`src/rtl/traffic_pkg.sv`:
```
// Shared phase encoding and head colour constants for intersection_scheduler.
// Head outputs are active-low: a 0 bit lights that lamp. Head vectors are {red,green,blue}.
package traffic_pkg;

  typedef enum logic [2:0] {
    ALL_RED_A = 3'd0,
    A_GREEN   = 3'd1,
    A_CAUTION = 3'd2,
    ALL_RED_B = 3'd3,
    B_GREEN   = 3'd4,
    B_CAUTION = 3'd5,
    WALK      = 3'd6,
    BAD_PHASE = 3'd7
  } phase_e;

  localparam logic [2:0] HEAD_RED     = 3'b011;
  localparam logic [2:0] HEAD_GREEN   = 3'b101;
  localparam logic [2:0] HEAD_CAUTION = 3'b110;

  // Each head is red everywhere except its own green and caution phases.
  function automatic logic [2:0] head_of(phase_e p, phase_e grn, phase_e cau);
    logic [2:0] h;
    if (p == grn) begin
      h = HEAD_GREEN;
    end else if (p == cau) begin
      h = HEAD_CAUTION;
    end else begin
      h = HEAD_RED;
    end
    return h;
  endfunction

endpackage

```
`src/rtl/intersection_scheduler_phase_timer.sv`:
```
// Phase dwell counter: counts up from zero after a clear and flags done at the
// programmed last count; it holds there rather than wrapping.
module phase_timer #(
  parameter int CNT_W = 28
) (
  input  logic             clk,
  input  logic             rst,
  input  logic             clr,
  input  logic [CNT_W-1:0] last,
  output logic             done
);

  logic [CNT_W-1:0] cnt_q;

  assign done = (cnt_q == last);

  always_ff @(posedge clk) begin
    if (rst) begin
      cnt_q <= '0;
    end else if (clr) begin
      cnt_q <= '0;
    end else if (!done) begin
      cnt_q <= cnt_q + CNT_W'(1);
    end else begin
      cnt_q <= cnt_q;
    end
  end

endmodule

```
`src/rtl/intersection_scheduler.sv`:
```
// Two-approach intersection phase FSM with optional pedestrian walk phase,
// enabled by defining TRAFFIC_PED_EN. All outputs are registered.
module intersection_scheduler
  import traffic_pkg::*;
#(
  parameter int RED_CLR_CYC = 12_000_000,
  parameter int GREEN_CYC   = 120_000_000,
  parameter int CAUTION_CYC = 48_000_000,
  parameter int WALK_CYC    = 240_000_000,
  parameter int CNT_W       = 28
) (
  input  logic       clk,
  input  logic       rst,
  input  logic       ped_req,
  output logic       ped_ack,
  output logic       a_red,
  output logic       a_green,
  output logic       a_blue,
  output logic       b_red,
  output logic       b_green,
  output logic       b_blue,
  output logic       walk,
  output logic [2:0] phase
);

  localparam logic [CNT_W-1:0] RED_LAST   = CNT_W'(RED_CLR_CYC - 1);
  localparam logic [CNT_W-1:0] GREEN_LAST = CNT_W'(GREEN_CYC - 1);
  localparam logic [CNT_W-1:0] CAU_LAST   = CNT_W'(CAUTION_CYC - 1);
  localparam logic [CNT_W-1:0] WALK_LAST  = CNT_W'(WALK_CYC - 1);

  phase_e           state_q, state_d;
  logic [2:0]       a_head_q, b_head_q;
  logic             walk_q, walk_d;
  logic             ack_q, ack_d;
  logic [CNT_W-1:0] last_s;
  logic             done_s;
  logic             clr_s;

`ifdef TRAFFIC_PED_EN
  logic pending_q, pending_d;
`else
  logic ped_unused_s;
  assign ped_unused_s = ped_req;
`endif

  assign clr_s = (state_d != state_q);

  phase_timer #(.CNT_W(CNT_W)) u_timer (
    .clk  (clk),
    .rst  (rst),
    .clr  (clr_s),
    .last (last_s),
    .done (done_s)
  );

  always_comb begin
    last_s = WALK_LAST;
    case (state_q)
      ALL_RED_A, ALL_RED_B: last_s = RED_LAST;
      A_GREEN, B_GREEN:     last_s = GREEN_LAST;
      A_CAUTION, B_CAUTION: last_s = CAU_LAST;
      default:              last_s = WALK_LAST;
    endcase
  end

  always_comb begin
    state_d = state_q;
    walk_d  = 1'b0;
    ack_d   = 1'b0;
`ifdef TRAFFIC_PED_EN
    pending_d = pending_q;
`endif
    case (state_q)
      ALL_RED_A: if (done_s) state_d = A_GREEN;   else state_d = state_q;
      A_GREEN:   if (done_s) state_d = A_CAUTION; else state_d = state_q;
      A_CAUTION: if (done_s) state_d = ALL_RED_B; else state_d = state_q;
      ALL_RED_B: if (done_s) state_d = B_GREEN;   else state_d = state_q;
      B_GREEN:   if (done_s) state_d = B_CAUTION; else state_d = state_q;
      B_CAUTION: begin
        if (done_s) begin
`ifdef TRAFFIC_PED_EN
          // A request in the final caution cycle still wins this round.
          if (pending_q || ped_req) state_d = WALK;
          else                      state_d = ALL_RED_A;
`else
          state_d = ALL_RED_A;
`endif
        end else begin
          state_d = state_q;
        end
      end
`ifdef TRAFFIC_PED_EN
      WALK:      if (done_s) state_d = ALL_RED_A; else state_d = state_q;
`endif
      default:   state_d = ALL_RED_A;
    endcase
`ifdef TRAFFIC_PED_EN
    if (state_d == WALK && state_q != WALK) begin
      pending_d = 1'b0;
      ack_d     = 1'b1;
    end else if (ped_req && state_q != WALK) begin
      pending_d = 1'b1;
    end else begin
      pending_d = pending_q;
    end
    walk_d = (state_d == WALK);
`endif
  end

  always_ff @(posedge clk) begin
    if (rst) begin
      state_q  <= ALL_RED_A;
      a_head_q <= HEAD_RED;
      b_head_q <= HEAD_RED;
      walk_q   <= 1'b0;
      ack_q    <= 1'b0;
`ifdef TRAFFIC_PED_EN
      pending_q <= 1'b0;
`endif
    end else begin
      state_q  <= state_d;
      a_head_q <= head_of(state_d, A_GREEN, A_CAUTION);
      b_head_q <= head_of(state_d, B_GREEN, B_CAUTION);
      walk_q   <= walk_d;
      ack_q    <= ack_d;
`ifdef TRAFFIC_PED_EN
      pending_q <= pending_d;
`endif
    end
  end

  assign {a_red, a_green, a_blue} = a_head_q;
  assign {b_red, b_green, b_blue} = b_head_q;
  assign walk    = walk_q;
  assign ped_ack = ack_q;
  assign phase   = state_q;

endmodule

```
`config.mk`:
```
export PLATFORM = ihp-sg13g2
export DESIGN_NAME = intersection_scheduler
export DESIGN_NICKNAME = d
export VERILOG_FILES = /design/src/rtl/traffic_pkg.sv /design/src/rtl/intersection_scheduler_phase_timer.sv /design/src/rtl/intersection_scheduler.sv
export SDC_FILE = /design/constraint.sdc
export NUM_CORES = 1
export LEC_CHECK = 0
export BUFFER_PORTS_ARGS = -buffer_cell sg13g2_buf_2
export CAP_MARGIN = 20
export CELL_PAD_IN_SITES_DETAIL_PLACEMENT = 1
export CELL_PAD_IN_SITES_GLOBAL_PLACEMENT = 2
export CORE_MARGIN = 24
export CORE_UTILIZATION = 42
export CTS_BUF_LIST = sg13g2_buf_8
export DETAILED_ROUTE_END_ITERATION = 6
export PLACE_DENSITY_LB_ADDON = 0.1
export SLEW_MARGIN = 25
export SYNTH_ARGS = -nofsm -noshare
export SYNTH_HDL_FRONTEND = slang
export SYNTH_SLANG_ARGS = --single-unit
```
`constraint.sdc`:
```
create_clock -name clk -period 1.7 [get_ports clk]
set_input_delay 0.17 -clock clk [delete_from_list [all_inputs] [get_ports clk]]
set_output_delay 0.17 -clock clk [all_outputs]
set_load 0.005 [all_outputs]
```
==> results.yml, run 1 <==
cts:
  cts.repair.resized: 0
  cts_tree: "built"
  cts.sinks: 36
  clk_path_buf_depth: 2
  ctsHoldBuffers: 0
  cts_setup_buffers: 0
  clk_latency_ns: 0.17
  cts_buffers: 9
  cts.clk_slew.worst_paths_ns: 0.03
  cts_root_buf: "buf_8"
  htree_num_levels: 3
route:
  drtAntennaViolNets: 0
  via_per_inst: 5.28
  drcViolationCount: 0
  wl_um: 5900
  drt-pass1-iter-count: 4
  vias: 1499
  drt-wirelength-per-cell_um: 20.8
  drt_iter0_markers: 95
timing:
  fin_crit_sh_pct: 92.9
  drv_fanout: 0
  finalSetupTns_ns: 0
  hold_viol: 0
  clock_skew_ns: 0.00369
  relSlewSlack_pct: 90.1
  report.final.slew_viol_count: 0
  worstMarginPinSlew_ns: 0.248
  rsz0062_at_grt: "false"
  final.setup.worst_slack_ns: 0.120
  setup_violations: 0
  period_minus_slack_ns: 1.58
  fmax_mhz: 633
setup_path:
  endpoint: "u_timer.cnt_q[2]"
  crit_path_end_kind: "flop"
  crit_required_ns: 1.75
  critPathKind: "reg -> reg"
  critPathLaunch: "phase[0]"
  start_kind: "flop"
  crit-reg2reg-launch: "phase[0]"
  r2r_slack_ns: 0.12
  arrival_ns: 1.63
  critPathMaxFanout: 7
  timing.rr.end: "u_timer.cnt_q[2]"
  r2r_cells: 7
floorplan:
  rows: 24
  die_h_um: 144
  tapCellCount: 0
  initial_core_util_pct: 44.3
  die_area_mm2: 0.0206
  coreArea_mm2: 0.00867
  ioPinCount: 14
  die_x_um: 144
synth:
  synth_mux_area_share_pct: 3.78
  synth_flop_cell: "dfrbpq_1"
  netlist_area_mm2: 0.00384
  ys_warn_count: 1
  synth_comb_area_leader: "simple AND/OR/NAND/NOR gates"
  synth_xor_area_share_pct: 10.2
  ys_seq_area_share_pct: 46.0
  synthTopCellsByArea: "dfrbpq_1 (46%), xnor2_1 (6.1%), nor2_2 (5.7%)"
  synth_top_area_share_pct: 46.0
  synth_simple_gate_area_share_pct: 28.0
  ys_types: 37
  synth-compound-area-share_pct: 5.06
  synth_top_area_cell: "dfrbpq_1"
  synthCells: 223
  ys_seq_elements: 36
  avgSynthCellArea_um2: 17.2
grt:
  grt_usage_pct: 4.49
  gr-total-overflow: 0
  grt_max_degree: 9
  antenna_found_initial: 0
  grt_pass1_wl_um: 9960
  grt_pass1_vias: 1681
placed_design:
  hpwl_um: 4450
  gp_congestion: 0.452
  placed_area_mm2: 0.00410
  detailedPlace.worstSlack_ns: 0.112
  io_buffers: 10
min_path:
  holdCritPathClass: "in -> reg"
finish:
  nFillCells: 599
  diodes: 0
  multiInputGateArea_mm2: 0.00181
  final_util_pct: 50.0
  area_growth_syn_to_layout_pct: 12.9
  final_cell_mix: "dfrbpq_1 (36), tiehi (36), nor2_2 (20)"
  layout-drive-gt1-share_pct: 15.8
  fin_area_mm2: 0.00433
  seqCellArea_mm2: 0.00176
  layout.nets: 285
run_status:
  outcome: "completed"
power:
  power_density_mw_per_mm2: 418
  p_leak_nw: 263
  ir_drop_v: 0.00895
job:
  cap_violations: 0
## metrics by stage
step	cells	total power, mW	hold slack, ns
final	284	1.81	0.276
after global routing	284	1.88	0.288
after CTS	284	1.83	0.267
after detailed placement	271	1.18	0.311
after global placement	271	1.18	0.309
after floorplan	259	1.19	0.285
## cell usage after synthesis, types with 2 or more instances
| cell type | number |
|---|---|
| dfrbpq_1 | 36 |
| nor2_2 | 20 |
| nor2_1 | 18 |
| nand2_1 | 17 |
| xnor2_1 | 16 |
| xor2_1 | 11 |
| inv_1 | 8 |
| mux2_1 | 8 |
| nand3_1 | 8 |
| nor3_1 | 8 |
| nor2b_1 | 6 |
| o21ai_1 | 6 |
| and4_1 | 5 |
| nand2b_1 | 5 |
| nand4_1 | 5 |
| a21oi_1 | 4 |
| buf_1 | 4 |
| nor4_1 | 4 |
| or2_1 | 4 |
| a21o_1 | 3 |
| buf_2 | 3 |
| nand3b_1 | 3 |
| a221oi_1 | 2 |
| a22oi_1 | 2 |
| and2_1 | 2 |
| buf_16 | 2 |
| buf_8 | 2 |
| or3_1 | 2 |
## where the power goes
group          internal [mW]  total (mW)  switching [mW]
Sequential              1.14        1.14         0.00380
Combinational        0.00817      0.0317          0.0235
Clock                  0.395       0.635           0.240
## metal layers
layer	global-route usage, %	vias to the layer above	wire [um]
Metal1	-	861	-
Metal5	0	-	0
Metal3	6.94	9	2560
Metal2	11.5	629	3300
Metal4	0	0	37
## worst min path at each step
stage / cells past startpoint / from / slack, ns / endpoint
after detailed placement: 1 / u_timer.cnt_q[0] / 0.31 / u_timer.cnt_q[0]
after global placement: 1 / u_timer.cnt_q[0] / 0.31 / u_timer.cnt_q[0]
after CTS: 3 / rst / 0.27 / u_timer.cnt_q[7]
after global routing: 3 / rst / 0.29 / u_timer.cnt_q[7]
final: 3 / rst / 0.28 / u_timer.cnt_q[7]
after floorplan: 1 / u_timer.cnt_q[0] / 0.28 / u_timer.cnt_q[0]
## area by class of cell
cell class	count	share of cell area, %
tie	38	6.37
clock inverter	4	0.503
timing repair buffer	24	4.78
inverter	8	1.01
multi-input combinational	165	41.7
sequential	36	40.7
clock buffer	9	4.90
## logic make-up after synthesis
family,count (synthesis)
and+or+nand+nor,112
DFF,36
xor gates and xnor gates,27
buffers and inverters,20
AOI/OAI and AO/OA,18
muxes,8
other,2
## worst max-delay path, cell delays in order (launching register included)
cell and delay [ns]:
dfrbpq_1 0.24, mux2_1 0.21, or4_1 0.19, a221oi_1 0.23
and2_2 0.18, a21o_2 0.19, buf_1 0.17, nor2_1 0.07
## flip-flops by register name, indices dropped and copies added, names as in the netlist
register,flops
a_head_q,3
b_head_q,2
phase,3
u_timer.cnt_q,28
Note: power is estimated with default switching activity, not from simulation.
==> inputs of run 2 (changes only) <==
MAX_ROUTING_LAYER = Metal4   (was not set)
==> results.yml, run 2 (synthesis gave the netlist of run 1 again) <==
route:
  drt-wirelength-per-cell_um: 20.8
  drtAntennaViolNets: 0
  via_per_inst: 5.30
  vias: 1506
  drt_iter0_markers: 86
  drt-pass1-iter-count: 4
  drcViolationCount: 0
  wl_um: 5920
timing:
  relSlewSlack_pct: 90.1
  finalSetupTns_ns: 0
  report.final.slew_viol_count: 0
  clock_skew_ns: 0.00299
  drv_fanout: 0
  rsz0062_at_grt: "false"
  worstMarginPinSlew_ns: 0.249
  hold_viol: 0
  period_minus_slack_ns: 1.59
  fin_crit_sh_pct: 93.3
  whs_ns: 0.277
  setup_violations: 0
  fmax_mhz: 630
floorplan:
  ioPinCount: 14
  initial_core_util_pct: 44.3
  die_h_um: 144
  rows: 24
  die_area_mm2: 0.0206
  coreArea_mm2: 0.00867
  die_x_um: 144
  tapCellCount: 0
setup_path:
  path_delay_family: "simple AND/OR/NAND/NOR gates"
  path_cells: "mux2_1, or4_1, a221oi_1, and2_2, a21o_2, buf_1, nor2_1"
  crit_required_ns: 1.75
  cp_slowest_stage_delay_ns: 0.24
  slowest_stage: "dfrbpq_1"
  critPathKind: "reg -> reg"
  arrival_ns: 1.64
  worstPathBufferInverterCount: 1
  critPathMaxFanout: 7
  crit_path_end_kind: "flop"
  start_kind: "flop"
finish:
  largest_reg_flops: 28
  multiInputGateArea_mm2: 0.00181
  layout-drive-gt1-share_pct: 15.8
  final_cell_mix: "dfrbpq_1 (36), tiehi (36), nor2_2 (20)"
  top_register: "u_timer.cnt_q"
  seqCellArea_mm2: 0.00176
  area_growth_syn_to_layout_pct: 12.9
  nFillCells: 599
  layout.nets: 285
  diodes: 0
  fin_cells: 284
  final_util_pct: 50.0
grt:
  grt_pass1_vias: 1699
  antenna_found_initial: 0
  gr-total-overflow: 0
  grt_max_degree: 9
  grt_pass1_wl_um: 9950
  grt_usage_pct: 6.22
cts:
  cts_tree: "built"
  cts.clk_slew.worst_paths_ns: 0.03
  cts_buffers: 9
  ctsHoldBuffers: 0
  clk_latency_ns: 0.17
  cts_setup_buffers: 0
  clk_path_buf_depth: 2
  cts_root_buf: "buf_8"
  cts.sinks: 36
  cts.repair.resized: 0
  htree_num_levels: 3
min_path:
  holdCritPathClass: "in -> reg"
job:
  cap_violations: 0
power:
  ir_drop_v: 0.00895
  power_density_mw_per_mm2: 419
  p_leak_nw: 263
run_status:
  outcome: "completed"
placed_design:
  place_inst: 271
  hpwl_um: 4450
  gp_congestion: 0.554
  io_buffers: 10
-- run 2: cell counts in the layout (fill, tap and decap cells not counted) --
No cell type changed its count.
-- run 2: per-stage QoR --
step	setup slack, ns	cell area (um2)	power, mW
2_1_floorplan	0.279	4100	1.19
3_3_place_gp	0.150	4100	1.18
3_5_place_dp	0.112	4100	1.18
4_1_cts	0.104	4330	1.83
5_1_grt	0.0276	4330	1.88
6_report	0.113	4330	1.81
-- run 2: cell type report --
class                           instances  share of cell area [%]
Multi-Input combinational cell        165                    41.7
Sequential cell                        36                    40.7
Tie cell                               38                    6.37
Clock buffer                            9                    4.90
Timing Repair Buffer                   24                    4.78
Inverter                                8                    1.01
Clock inverter                          4                   0.503
-- run 2: per-layer routing --
| metal | wire, um | vias to the layer above | GRT usage (%) |
|---|---|---|---|
| Metal4 | 25 | 0 | 0 |
| Metal2 | 3290 | 638 | 11.6 |
| Metal5 | 0 | - | - |
| Metal3 | 2600 | 6 | 6.84 |
| Metal1 | - | 862 | - |
-- run 2: power by group --
group / switching [mW] / internal [mW]
clock: 0.242 / 0.395
sequential: 0.00384 / 1.14
combinational: 0.0235 / 0.00817
total: 0.270 / 1.54
-- run 2: worst register-to-register path: stages, from the launching register on --
cell and delay, ns:
dfrbpq_1 0.24, mux2_1 0.21, or4_1 0.19, a221oi_1 0.23, and2_2 0.18, a21o_2 0.19, buf_1 0.17, nor2_1 0.07
-- run 2: worst paths after layout --
| kind | slack (ns) | end | cells past startpoint | from |
|---|---|---|---|---|
| max reg2reg | 0.11 | u_timer.cnt_q[2] | 7 | phase[0] |
| min reg2reg | 0.32 | u_timer.cnt_q[0] | 1 | u_timer.cnt_q[0] |
| max | 0.11 | u_timer.cnt_q[2] | 7 | phase[0] |
| min | 0.28 | u_timer.cnt_q[7] | 3 | rst |
==> inputs of run 3 (changes only) <==
CTS_CLUSTER_SIZE = 6   (was not set)
clock period = 1.5 ns   (was 1.7 ns; I/O delays follow)
==> results.yml, run 3 (synthesis gave the netlist of run 1 again) <==
route:
  drt-pass1-iter-count: 4
  highest_layer: "Metal4"
  wl_um: 6050
  wl_metal2_um: 3360
  drcViolationCount: 0
  wl_metal4_um: 68
  drt_iter0_markers: 55
  drt-wirelength-per-cell_um: 20.2
  drtAntennaViolNets: 0
  metal3_length_um: 2630
  via_per_inst: 5.33
  vias: 1595
min_path:
  hold-path-cell-count: 3
  holdCritPathClass: "in -> reg"
floorplan:
  tapCellCount: 0
  rows: 24
  coreArea_mm2: 0.00867
  die_area_mm2: 0.0206
  ioPinCount: 14
  initial_core_util_pct: 44.3
  die_x_um: 144
  die_h_um: 144
grt:
  gr-total-overflow: 0
  grt_pass1_vias: 1744
  antenna_found_initial: 0
  grt_usage_pct: 6.17
  grt_max_degree: 9
  grt_pass1_wl_um: 9980
finish:
  layout.nets: 300
  fin_area_mm2: 0.00451
  multiInputGateArea_mm2: 0.00181
  seqCellArea_mm2: 0.00177
  diodes: 0
  layout_commonest_cell: "tiehi"
  final_util_pct: 52.1
  largest_reg_flops: 28
  layout-drive-gt1-share_pct: 18.7
  area_growth_syn_to_layout_pct: 17.6
  final_cell_mix: "tiehi (36), dfrbpq_1 (34), nor2_2 (20), buf_1 (20), nor2_1 (18)"
  nFillCells: 588
  top_register: "u_timer.cnt_q"
placed_design:
  hpwl_um: 4660
  io_buffers: 10
  placed_area_mm2: 0.00424
  gp_congestion: 0.554
timing:
  drv_fanout: 0
  fmax_mhz: 707
  worstMarginPinSlew_ns: 0.257
  hold_viol: 0
  setup_violations: 0
  period_minus_slack_ns: 1.42
  report.final.slew_viol_count: 0
  fin_crit_sh_pct: 94.3
  whs_ns: 0.238
  clock_skew_ns: 0.00421
  finalSetupTns_ns: 0
  relSlewSlack_pct: 89.8
  rsz0062_at_grt: "false"
cts:
  clk_latency_ns: 0.18
  cts.clk_slew.worst_paths_ns: 0.03
  htree_num_levels: 3
  cts_tree: "built"
  ctsHoldBuffers: 0
  cts_buffers: 9
  cts_root_buf: "buf_8"
  clk_path_buf_depth: 2
  cts.sinks: 36
power:
  totalPowerFinal_mw: 2.05
  p_leak_nw: 256
  ir_drop_v: 0.00300
  power_density_mw_per_mm2: 454
setup_path:
  r2r_cells: 8
  critPathKind: "reg -> reg"
  crit_required_ns: 1.54
  crit_path_end_kind: "flop"
  critPathMaxFanout: 7
  start_kind: "flop"
  arrival_ns: 1.46
run_status:
  outcome: "completed"
job:
  cap_violations: 0
## run 3: cell count changes in the layout (fill, tap and decap cells not counted)
cell      before  now
buf_1         12   20
buf_2         10   14
buf_8          9   13
dfrbpq_1      36   34
dfrbpq_2       0    2
and2_1         2    1
and2_2         1    2
buf_4          2    1
nor2b_1        6    5
nor2b_2        0    1
## run 3: timing repair
action,4_1_cts,5_1_grt
setup buffers,0,3
endpoints found under the hold margin,0,0
gates resized for setup,0,7
endpoints found under the setup margin,0,35
## run 3: path summary, 6_finish.rpt
path | endpoint | from | slack (ns)
setup / recovery | u_timer.cnt_q[3] | phase[2] | 0.08
hold / removal | u_timer.cnt_q[7] | rst | 0.24
setup reg to reg | u_timer.cnt_q[3] | phase[2] | 0.08
hold reg to reg | u_timer.cnt_q[26] | u_timer.cnt_q[26] | 0.34
## run 3: power breakdown
| group | internal, mW | switching, mW | total, mW |
|---|---|---|---|
| Sequential | 1.29 | 0.00313 | 1.30 |
| Clock | 0.447 | 0.263 | 0.710 |
| Combinational | 0.0163 | 0.0284 | 0.0448 |
| Total | 1.76 | 0.295 | 2.05 |
## run 3: metrics by stage
stage,instances,worst slack (ns)
final,299,0.0849
after global routing,299,0.000992
after CTS,296,0.0105
after detailed placement,283,0.0263
after global placement,283,0.0202
after floorplan,259,0.0789
## run 3: cell type report
class / count / area share, %
Clock buffer: 9 / 4.70
Clock inverter: 4 / 0.482
Inverter: 8 / 0.965
Multi-Input combinational cell: 165 / 40.2
Sequential cell: 36 / 39.1
Tie cell: 38 / 6.11
Timing Repair Buffer: 39 / 8.44
## run 3: per-layer routing
metal	track usage, %	vias to the layer above
Metal2	11.5	696
Metal4	0	0
Metal3	6.86	10
Metal1	-	889
Metal5	-	-
## run 3: worst max-delay path, cell delays in order (launching register included)
cell and delay [ns]:
dfrbpq_1 0.20, buf_1 0.17, nand3b_1 0.11, o21ai_1 0.08, mux2_1 0.22, and2_2 0.11
a21o_2 0.20, buf_8 0.12, nor2_1 0.07
